==> src/rtl/fetch_sequencer.sv <==
// fetch_sequencer: sequential instruction fetch from a synchronous-strobe ROM.
// Holds the PC, drives the ROM strobes for (ROM_WAIT+1) cycles per word and
// buffers fetched words for a valid/ready consumer. Redirects flush and restart.
// Build option: define FETCH_PREFETCH_EN for a 2-entry prefetch FIFO in place
// of the single output register.
module fetch_sequencer #(
    parameter int unsigned ROM_WAIT = 0,
    parameter logic [31:0] RESET_PC = 32'h0000_0000
) (
    input  logic        clock,
    input  logic        reset,
    output logic [31:0] rom_address,
    output logic        rom_chip_select,
    output logic        rom_output_enable,
    input  logic [63:0] rom_data,
    output logic [31:0] instr,
    output logic [31:0] instr_pc,
    output logic        instr_valid,
    input  logic        instr_ready,
    input  logic        redirect,
    input  logic [31:0] redirect_target,
    input  logic        halt,
    output logic        align_err
);

    typedef enum logic [1:0] {
        S_IDLE,
        S_ISSUE,
        S_WAIT
    } state_t;

    localparam bit         NO_WAIT   = (ROM_WAIT == 0);
    localparam logic [2:0] WAIT_LAST = 3'((ROM_WAIT == 0) ? 0 : ROM_WAIT - 1);

    state_t      r_state;
    logic [31:0] r_pc;
    logic [2:0]  r_wait_left;
    logic        r_align_err;

    logic        w_slot_free;
    logic        w_xfer;
    logic        w_issue_ok;
    logic        w_access;
    logic        w_capture;
    logic [31:0] w_word;
    logic        w_unused_rom_hi;

    assign w_word          = rom_data[31:0];
    assign w_unused_rom_hi = ^rom_data[63:32];

    // Access/capture decisions; the strobes depend on this cycle's instr_ready so
    // that a slot freed by a transfer can be refilled without a bubble.
    always_comb begin
        w_xfer     = instr_valid && instr_ready;
        w_issue_ok = !halt && (w_slot_free || w_xfer);
        w_access   = ((r_state == S_ISSUE) && w_issue_ok) || (r_state == S_WAIT);
        w_capture  = !redirect &&
                     (((r_state == S_ISSUE) && w_issue_ok && NO_WAIT) ||
                      ((r_state == S_WAIT) && (r_wait_left == 3'd0)));
    end

    assign rom_address       = r_pc;
    assign rom_chip_select   = w_access;
    assign rom_output_enable = w_access;
    assign align_err         = r_align_err;

    // Fetch FSM: PC, wait counter and sticky alignment flag.
    always_ff @(posedge clock) begin
        if (reset) begin
            r_state     <= S_IDLE;
            r_pc        <= RESET_PC;
            r_wait_left <= '0;
            r_align_err <= 1'b0;
        end else begin
            if (redirect && (redirect_target[1:0] != 2'b00)) begin
                r_align_err <= 1'b1;
            end
            if (redirect) begin
                r_state     <= S_ISSUE;
                r_pc        <= {redirect_target[31:2], 2'b00};
                r_wait_left <= '0;
            end else begin
                case (r_state)
                    S_IDLE: begin
                        r_state <= S_ISSUE;
                    end
                    S_ISSUE: begin
                        if (w_issue_ok) begin
                            if (NO_WAIT) begin
                                r_pc <= r_pc + 32'd4;
                            end else begin
                                r_state     <= S_WAIT;
                                r_wait_left <= WAIT_LAST;
                            end
                        end
                    end
                    S_WAIT: begin
                        if (r_wait_left == 3'd0) begin
                            r_state <= S_ISSUE;
                            r_pc    <= r_pc + 32'd4;
                        end else begin
                            r_wait_left <= r_wait_left - 3'd1;
                        end
                    end
                    default: begin
                        r_state <= S_IDLE;
                    end
                endcase
            end
        end
    end

`ifdef FETCH_PREFETCH_EN
    logic [1:0]  r_count;
    logic [31:0] r_ins [2];
    logic [31:0] r_ipc [2];

    assign w_slot_free = (r_count != 2'd2);
    assign instr_valid = (r_count != 2'd0);
    assign instr       = r_ins[0];
    assign instr_pc    = r_ipc[0];

    // Two-entry FIFO, head always in slot 0; a pop shifts slot 1 down.
    always_ff @(posedge clock) begin
        if (reset) begin
            r_count  <= '0;
            r_ins[0] <= '0;
            r_ins[1] <= '0;
            r_ipc[0] <= '0;
            r_ipc[1] <= '0;
        end else if (redirect) begin
            r_count <= '0;
        end else begin
            case ({w_capture, w_xfer})
                2'b11: begin
                    if (r_count == 2'd1) begin
                        r_ins[0] <= w_word;
                        r_ipc[0] <= r_pc;
                    end else begin
                        r_ins[0] <= r_ins[1];
                        r_ipc[0] <= r_ipc[1];
                        r_ins[1] <= w_word;
                        r_ipc[1] <= r_pc;
                    end
                end
                2'b10: begin
                    r_ins[r_count[0]] <= w_word;
                    r_ipc[r_count[0]] <= r_pc;
                    r_count           <= r_count + 2'd1;
                end
                2'b01: begin
                    r_ins[0] <= r_ins[1];
                    r_ipc[0] <= r_ipc[1];
                    r_count  <= r_count - 2'd1;
                end
                default: begin
                end
            endcase
        end
    end
`else
    logic        r_valid;
    logic [31:0] r_ins;
    logic [31:0] r_ipc;

    assign w_slot_free = !r_valid;
    assign instr_valid = r_valid;
    assign instr       = r_ins;
    assign instr_pc    = r_ipc;

    // Single output register; a capture may land in the same cycle as a transfer.
    always_ff @(posedge clock) begin
        if (reset) begin
            r_valid <= 1'b0;
            r_ins   <= '0;
            r_ipc   <= '0;
        end else if (redirect) begin
            r_valid <= 1'b0;
        end else if (w_capture) begin
            r_valid <= 1'b1;
            r_ins   <= w_word;
            r_ipc   <= r_pc;
        end else if (w_xfer) begin
            r_valid <= 1'b0;
        end
    end
`endif

endmodule

==> config.mk <==
export PLATFORM = ihp-sg13g2
export DESIGN_NAME = fetch_sequencer
export DESIGN_NICKNAME = d
export VERILOG_FILES = /design/src/rtl/fetch_sequencer.sv
export SDC_FILE = /design/constraint.sdc
export NUM_CORES = 1
export LEC_CHECK = 0
export BUFFER_PORTS_ARGS = -buffer_cell sg13g2_buf_2
export CAP_MARGIN = 15
export CORE_MARGIN = 30
export CORE_UTILIZATION = 28
export DETAILED_ROUTE_END_ITERATION = 10
export SLEW_MARGIN = 20
export SYNTH_ARGS = -nofsm -noshare
export SYNTH_HDL_FRONTEND = slang
export SYNTH_SLANG_ARGS = --single-unit
export TNS_END_PERCENT = 50
==> constraint.sdc <==
create_clock -name clock -period 1.62 [get_ports clock]
set_input_delay 0.162 -clock clock [delete_from_list [all_inputs] [get_ports clock]]
set_output_delay 0.162 -clock clock [all_outputs]
set_load 0.01 [all_outputs]
==> flow_summary.toml, run 1 <==
[logic_synthesis]
synthMuxAreaShare = 0.00451
yosys.area_share.simple = 0.219
ys.flop_type = "dfrbpq_1"
synth_seq_area_share = 0.550
avgSynthCellArea_um2 = 16.7
yosys_warnings = 1
ys_ff_latch = 95
netlist_instances = 506
synth-compound-area-share = 0.120
syn-cell-area_um2 = 8460
ys_types = 31
synth_comb_area_leader = "simple AND/OR/NAND/NOR gates"
synthXorXnorAreaFrac = 0.0446

[cts]
numCtsBuffers = 17
clockRootBuffer = "buf_8"
cts_sinks = 95
htreeDepth = 4
cts_tree = "built"
insertion_delay_ps = 310
clockBufferDepth = 2
cts_setup_buffers = 0
clk_pin_slew_ps = 30

[cells_and_area]
area.growth.synth_to_final_pct = 39.7
multi_input_area_um2 = 3280
insertedDiodeCount = 0
seq_area_um2 = 4650
finalInstanceArea_um2 = 11800
instances_no_fill = 828
drive_above_1_share = 0.236
nets = 930
fill_cells = 1871

[floorplanning]
die-height_um = 234
row_count = 45
start_util = 0.287
n_tap_cell = 0
num_io_pins = 201
die_area_um2 = 54600
die_w_um = 234
core_area_um2 = 29500

[global_routing]
antenna_found_initial = 0
grt.metal4_usage = 0.000240
overflow = 0
use_metal3 = 0.0814
grt_max_degree = 17
use_metal2 = 0.145
grt_pass1_wl_mm = 32.7
track_usage = 0.0549
top_usage_layer = "Metal2"
grt_pass1_vias = 4277

[power]
powerDensity_nw_per_um2 = 501
irDropWorstVdd_v = 0.0201
leakage_nw = 1160

[job]
drv_cap = 0

[routing]
vias_per_cell = 5.12
drc = 0
vias = 4240
detail_route.first_pass.iterations = 4
initialDrtViolationCount = 131
wl_per_cell_um = 28.0
totalWireLength_mm = 23.2
drtAntennaViolNets = 0

[setup_path]
criticalPathCategory = "reg -> reg"
startpoint_type = "flop"
cp_data_arrival_time_ps = 1580
reg2reg_slack_ps = 220
crit_chain = "nand3_1 > nor3_2 > buf_1 > nand4_1 > xor2_1 > a21oi_1"
cpPeakStageDelay_ps = 310
cp_top_family = "simple AND/OR/NAND/NOR gates"
end_kind = "flop"
cp_max_fo = 8
r2r_start = "rom_address[6]$_SDFFE_PP0P_"
crit_required_ps = 1800
path_depth = 6
path_buf_inv = 1
ff2ff_path_depth = 6
slowest_stage = "nor3_2"
r2r-end = "rom_address[23]$_SDFFE_PP0P_"

[timing]
hold_violations = 0
fin_crit_ps = 1400
rsz0062_at_grt = "no"
relSlewSlack = 0.874
slew_violations = 0
whs_ps = 39.1
finClkSkew_ps = 26.0
finalCritPeriodShare = 0.864
finalSetupViolations = 0
worst_slew_pin_slew_ps = 315
fin_tns_setup_ps = 0
drv_fanout = 1
fmax_ghz = 0.714

[placement]
place_congestion = 0.549
dpl_cell_area_um2 = 10600
dpl.hpwl_mm = 19.0
placedCellCount = 784
io_buffers = 164

[outcome]
status = "complete, but fails checks"
violations = "max-fanout violations"

[min_path]
hold_class = "in -> reg"
hold_end = "instr[10]$_SDFFE_PP0P_"
worstHoldStart = "rom_data[10]"
hold_depth = 3
-- registers in the layout (all words and copies together) (netlist names) --
| signal | count |
|---|---|
| instr | 32 |
| instr_pc | 30 |
| rom_address | 30 |
| align_err | 1 |
| instr_valid | 1 |
| r_state | 1 |
-- cells in the mapped netlist, types with 2 or more instances --
library cell / n / area [µm²]
nand2_1: 147 / 1070
dfrbpq_1: 95 / 4650
a21oi_1: 89 / 807
buf_1: 31 / 225
o21ai_1: 21 / 191
xor2_1: 21 / 305
nand4_1: 19 / 207
nand3_1: 15 / 136
buf_2: 7 / 63.5
buf_8: 7 / 165
nor2_1: 7 / 50.8
and2_1: 6 / 54.4
inv_1: 5 / 27.2
nor4_2: 5 / 109
xnor2_1: 5 / 72.6
nor3_1: 4 / 36.3
and3_1: 3 / 38.1
and4_1: 2 / 29.0
buf_4: 2 / 29.0
nand2b_1: 2 / 18.1
nor2b_1: 2 / 18.1
nor3_2: 2 / 32.7
-- timing repair --
| action | in CTS | in global routing |
|---|---|---|
| hold buffers | 0 | 26 |
| resized for setup | 0 | 1 |
| setup endpoints to repair | 0 | 1 |
| hold endpoints to repair | 0 | 26 |
-- metrics by stage --
stage          power (mW)  utilization  setup slack [ps]
2_1_floorplan        3.54            -               324
3_3_place_gp         3.72        0.361               215
3_5_place_dp         3.73        0.361               197
4_1_cts              5.94        0.386               193
5_1_grt              6.12        0.401              69.8
6_report             5.92        0.401               220
-- power breakdown --
| part | internal, mW | switching [mW] | total [mW] |
|---|---|---|---|
| logic | 0.185 | 0.225 | 0.410 |
| clock network | 1.48 | 0.699 | 2.18 |
| registers | 3.28 | 0.0485 | 3.33 |
-- cell usage in the layout (no fill, tap or decap), types with 4 or more instances in the layout --
cell / n
xnor2_1: 5
buf_2: 166
dfrbpq_1: 95
nor4_2: 5
nand2_1: 147
tiehi: 95
nand4_1: 19
o21ai_1: 21
nor3_1: 4
nand3_1: 15
inv_1: 6
dlygate4sd3_1: 26
buf_1: 62
xor2_1: 21
nor2_1: 7
and2_1: 6
tielo: 4
buf_16: 16
a21oi_1: 89
-- area by class of cell --
| class | count | area share |
|---|---|---|
| inverter | 5 | 0.00230 |
| timing repair buffer | 254 | 0.201 |
| clock buffer | 17 | 0.0634 |
| tie | 99 | 0.0608 |
| clock inverter | 1 | 0.000461 |
| multi-input combinational | 357 | 0.278 |
| sequential | 95 | 0.394 |
-- worst max path at each step --
| stage | startpoint | to | slack (ps) |
|---|---|---|---|
| 2_1_floorplan | rom_address[3]$_SDFFE_PP0P_ | rom_address[21]$_SDFFE_PP0P_ | 320 |
| 3_3_place_gp | rom_address[6]$_SDFFE_PP0P_ | rom_address[23]$_SDFFE_PP0P_ | 220 |
| 3_5_place_dp | rom_address[10]$_SDFFE_PP0P_ | rom_address[31]$_SDFFE_PP0P_ | 200 |
| 4_1_cts | instr_valid$_SDFFE_PP0P_ | instr[4]$_SDFFE_PP0P_ | 190 |
| 5_1_grt | rom_address[10]$_SDFFE_PP0P_ | rom_address[31]$_SDFFE_PP0P_ | 70 |
| 6_report | rom_address[6]$_SDFFE_PP0P_ | rom_address[23]$_SDFFE_PP0P_ | 220 |
-- cell families (layout without fill, tap and decap cells) --
group,count (synthesis),in the layout
AO/OA/AOI/OAI,111,111
XOR/XNOR,26,26
buffers and inverters,52,277
flip-flops,95,95
multiplexers,2,2
other,2,99
AND/OR/NAND/NOR,218,218
-- tightest hold or removal path, cell delays in order --
cell	delay [ps]
buf_2	60
nand2_1	30
a21oi_1	50
-- per-layer routing --
layer / up-vias / wire (µm)
Metal1: 2322 / -
Metal2: 1856 / 13400
Metal3: 62 / 9510
Metal4: 0 / 317
Metal5: - / 0
(Power assumes the default switching activity.)
==> run 2, diff against run 1 <==
Settings changed: CORE_UTILIZATION 28 to 25.
==> run 2 against run 1 <==
Effect of this change:
- the run still ends with max-fanout violations unresolved
- first-iteration DRC count is 33% higher
- non-clock buffer count decreased by 20
- clock-buffer cell count stayed put
- clock power increased by 2%
==> flow_summary.toml, run 2 (synthesized netlist as in run 1, its figures left out) <==
[cts]
htreeDepth = 4
cts_sinks = 95
numCtsBuffers = 17
insertion_delay_ps = 300
clk_pin_slew_ps = 30
cts_setup_buffers = 0
cts_tree = "built"
clockRootBuffer = "buf_8"
clockBufferDepth = 2

[timing]
whs_ps = 36.0
fin_crit_ps = 1410
relSlewSlack = 0.867
drv_fanout = 1
hold_violations = 0
rsz0062_at_grt = "no"
worst_slew_pin_slew_ps = 335
finalCritPeriodShare = 0.870
slew_violations = 0
fin_tns_setup_ps = 0
finClkSkew_ps = 3.64
finalSetupViolations = 0
fmax_ghz = 0.709

[setup_path]
crit_chain = "nand4_1 > buf_1 > nor3_2 > buf_1 > nand4_1 > xor2_1 > a21oi_1"
end_kind = "flop"
cpPeakStageDelay_ps = 250
slowest_stage = "dfrbpq_1"
cp_max_fo = 7
startpoint_type = "flop"
path_depth = 7
cp_data_arrival_time_ps = 1580
path_buf_inv = 2
criticalPathCategory = "reg -> reg"
reg2reg_slack_ps = 210
cp_top_family = "simple AND/OR/NAND/NOR gates"
crit_required_ps = 1790
ff2ff_path_depth = 7

[power]
powerDensity_nw_per_um2 = 513
leakage_nw = 1410
irDropWorstVdd_v = 0.0165
switchingPower_mw = 1.01
p_total_mw = 5.93
p_clk_frac = 0.374
power_frac_comb = 0.065
p_sw_frac = 0.170
intPower_mw = 4.92
p_seq_frac = 0.561

[placement]
dpl_cell_area_um2 = 10700
placedCellCount = 783
io_buffers = 164
place_congestion = 0.556
dpl.hpwl_mm = 19.3

[floorplanning]
start_util = 0.254
core_area_um2 = 33300
row_count = 48
die-height_um = 244
n_tap_cell = 0
die_area_um2 = 59500
num_io_pins = 201
die_w_um = 244

[global_routing]
grt_max_degree = 17
top_usage_layer = "Metal2"
use_metal2 = 0.125
grt.metal4_usage = 0
grt_pass1_wl_mm = 33.9
antenna_found_initial = 0
use_metal3 = 0.0880
overflow = 0
grt_pass1_vias = 4401
track_usage = 0.0523

[routing]
wl_per_cell_um = 29.0
vias_per_cell = 5.18
drtAntennaViolNets = 0
wl_metal3_mm = 11.0
vias = 4182
metal4_length_um = 228
detail_route.first_pass.iterations = 4
drc = 0
initialDrtViolationCount = 174
wl_metal2_mm = 12.2
totalWireLength_mm = 23.4

[cells_and_area]
mostFrequentLayoutCell = "buf_2"
fill_cells = 2213
multi_input_area_um2 = 3280
largest_register_ffs = 32
nets = 910
finalInstanceArea_um2 = 11600
instances_no_fill = 808
seq_area_um2 = 4650
layout_common_cells = "buf_2 (168), nand2_1 (147), dfrbpq_1 (95), tiehi (95), a21oi_1 (89)"
drive_above_1_share = 0.250
insertedDiodeCount = 0
area.growth.synth_to_final_pct = 36.9

[min_path]
hold_class = "in -> reg"
hold_depth = 3

[outcome]
status = "complete, but fails checks"
violations = "max-fanout violations"

[job]
drv_cap = 0
==> run 2: per-layer routing <==
layer / share of wire / vias to the layer above
Metal5: 0 / -
Metal4: 0.0097 / 0
Metal2: 0.52 / 1870
Metal3: 0.47 / 34
Metal1: - / 2278
==> run 2: per-stage QoR <==
stage,util,worst slack [ps]
2_1_floorplan,-,324
6_report,0.348,210
3_3_place_gp,0.322,182
4_1_cts,0.348,159
3_5_place_dp,0.322,176
5_1_grt,0.348,70.2
==> run 2: power groups by stage <==
stage | Combinational [mW] | Sequential, mW | Clock, mW
after floorplan | 0.181 | 3.36 | 0
after global placement | 0.375 | 3.36 | 0
after detailed placement | 0.377 | 3.36 | 0
after CTS | 0.389 | 3.33 | 2.28
after global routing | 0.432 | 3.34 | 2.37
final | 0.384 | 3.33 | 2.22
==> run 2: timing repair <==
| action | 4_1_cts | 5_1_grt |
|---|---|---|
| setup endpoints to repair | 0 | 0 |
| hold buffers | 7 | 0 |
| hold endpoints to repair | 7 | 0 |
| gates resized for setup | 0 | 0 |
==> run 2: final cells by class <==
type                    instances  share of cell area
flip-flops and latches         95               0.402
tie cells                      99              0.0621
clock inverters                 1            0.000470
clock buffers                  17              0.0647
repair buffers                234               0.185
multi-input cells             357               0.283
inverters                       5             0.00235
==> run 2: final timing paths <==
path                                                      to                         from
worst max register to register  rom_address[25]$_SDFFE_PP0P_  rom_address[3]$_SDFFE_PP0P_
worst min-delay path                   instr[9]$_SDFFE_PP0P_                  rom_data[9]
worst min register to register     instr_pc[18]$_SDFFE_PP0P_    instr_pc[18]$_SDFFE_PP0P_
worst max-delay path            rom_address[25]$_SDFFE_PP0P_  rom_address[3]$_SDFFE_PP0P_
==> run 2: worst reg2reg max path: cells and delay by family (launching register included) <==
| family | cells | stage delay, ps |
|---|---|---|
| AND/OR/NAND/NOR | 3 | 480 |
| buffers and inverters | 2 | 340 |
| flip-flops | 1 | 250 |
| XOR/XNOR | 1 | 130 |
| AO/OA/AOI/OAI | 1 | 90 |
==> run 3, diff against run 2 <==
Settings changed: SETUP_SLACK_MARGIN set to 0.5.
==> run 3 against run 2 <==
Effect of this change:
- the run still ends with max-fanout violations unresolved
- worst hold slack lost 3.8 ps
- via count grew 4.5%
- fmax grew 19%
- die area is the same
- critical path depth is the same
- non-clock buffer count grew 34
- clock-buffer cell count grew 14
- global-route usage is essentially flat
- cell count grew 5.9%
- design area grew 4.3%
- combinational power grew 9.1%
- critical path type unchanged
==> flow_summary.toml, run 3 (synthesized netlist as in run 1, its figures left out) <==
[outcome]
status = "complete, but fails checks"
violations = "max-fanout violations"

[power]
leakage_nw = 1380
p_clk_frac = 0.387
intPower_mw = 5.05
irDropWorstVdd_v = 0.00734
p_seq_frac = 0.545
switchingPower_mw = 1.07
powerDensity_nw_per_um2 = 506
p_sw_frac = 0.174
power_frac_comb = 0.069

[routing]
vias = 4370
initialDrtViolationCount = 204
drc = 0
metal4_length_um = 238
totalWireLength_mm = 24.0
detail_route.first_pass.iterations = 4
wl_metal3_mm = 10.4
drtAntennaViolNets = 0
vias_per_cell = 5.11
wl_metal2_mm = 13.3
wl_per_cell_um = 28.0

[setup_path]
end_kind = "flop"
cpPeakStageDelay_ps = 200
cp_top_family = "simple AND/OR/NAND/NOR gates"
reg2reg_slack_ps = 430
criticalPathCategory = "reg -> reg"
cp_data_arrival_time_ps = 1380
startpoint_type = "flop"
crit_required_ps = 1810
path_buf_inv = 2
slowest_stage = "nor3_2"
crit_chain = "nand3_1 > nor3_2 > buf_2 > nand3_1 > buf_4 > nor4_2 > nor4_2"
cp_max_fo = 3

[floorplanning]
core_area_um2 = 33300
num_io_pins = 201
n_tap_cell = 0
die_area_um2 = 59500
die_w_um = 244
row_count = 48
start_util = 0.254
die-height_um = 244

[cells_and_area]
mostFrequentLayoutCell = "buf_2"
area.growth.synth_to_final_pct = 42.8
largest_register_ffs = 32
layout_common_cells = "buf_2 (178), nand2_1 (144), tiehi (95)"
drive_above_1_share = 0.294
insertedDiodeCount = 0
nets = 944

[cts]
htreeDepth = 4
clockBufferDepth = 2
insertion_delay_ps = 310
numCtsBuffers = 17
cts_sinks = 95
cts_tree = "built"
clk_pin_slew_ps = 30
clockRootBuffer = "buf_8"

[global_routing]
grt_max_degree = 17
overflow = 0
grt_pass1_vias = 4385
track_usage = 0.0526
grt_pass1_wl_mm = 33.8
antenna_found_initial = 0

[timing]
fin_crit_ps = 1190
worst_slew_pin_slew_ps = 217
finalCritPeriodShare = 0.733
rsz0062_at_grt = "yes"
hold_violations = 0
whs_ps = 32.1
drv_fanout = 1
finClkSkew_ps = 13.7
fmax_ghz = 0.842
relSlewSlack = 0.913
fin_tns_setup_ps = 0
slew_violations = 0
finalSetupViolations = 0

[placement]
place_congestion = 0.539
io_buffers = 164
dpl.hpwl_mm = 19.0

[min_path]
hold_class = "in -> reg"

[job]
drv_cap = 0
==> run 3: cell type report <==
| class | instances | area (µm²) |
|---|---|---|
| flip-flops and latches | 95 | 4700 |
| inverters | 5 | 27.2 |
| repair buffers | 268 | 2460 |
| clock buffers | 31 | 851 |
| multi-input cells | 357 | 3320 |
| fillers | 2201 | 21200 |
| tie cells | 99 | 719 |
| clock inverters | 1 | 5.44 |
==> run 3: final timing paths <==
path / from / to / cells after the start
setup / recovery: rom_address[8]$_SDFFE_PP0P_ / rom_address[28]$_SDFFE_PP0P_ / 7
setup reg to reg: rom_address[8]$_SDFFE_PP0P_ / rom_address[28]$_SDFFE_PP0P_ / 7
hold reg to reg: align_err$_SDFFE_PP0P_ / align_err$_SDFFE_PP0P_ / 2
hold / removal: rom_data[5] / instr[5]$_SDFFE_PP0P_ / 3
==> run 3: through the flow <==
| stage | utilization | std cells | area (µm²) | power, mW | worst slack, ps |
|---|---|---|---|---|---|
| floorplan | - | 603 | 9170 | 3.54 | 377 |
| global placement | 0.321 | 780 | 10700 | 3.73 | 288 |
| detailed placement | 0.321 | 780 | 10700 | 3.73 | 262 |
| CTS | 0.357 | 841 | 11900 | 6.16 | 424 |
| global route | 0.363 | 856 | 12100 | 6.32 | 372 |
| finish | 0.363 | 856 | 12100 | 6.11 | 433 |
==> run 3: worst register-to-register path: stages (launching register included) <==
cell and delay (ps):
dfrbpq_2 180, nand3_1 140, nor3_2 200, buf_2 140
nand3_1 80, buf_4 100, nor4_2 170, nor4_2 60
==> run 3: power groups by stage <==
stage,logic [mW],clock network (mW),registers [mW]
after floorplan,0.181,0,3.36
after global placement,0.358,0,3.37
after detailed placement,0.362,0,3.37
after CTS,0.401,2.43,3.33
after global routing,0.465,2.52,3.34
final,0.419,2.36,3.33
==> run 3: what timing repair did <==
action,CTS,global route
setup buffers,24,14
hold buffers,5,1
pin swaps,22,11
endpoints found under the hold margin,5,1
resized for setup,34,22
setup endpoints to repair,76,73
==> run 3: metal layers <==
metal	track usage	part of all wire	up-vias
Metal4	0	0.0099	0
Metal1	-	-	2362
Metal3	0.0822	0.43	53
Metal2	0.134	0.56	1955
Metal5	0	0	-
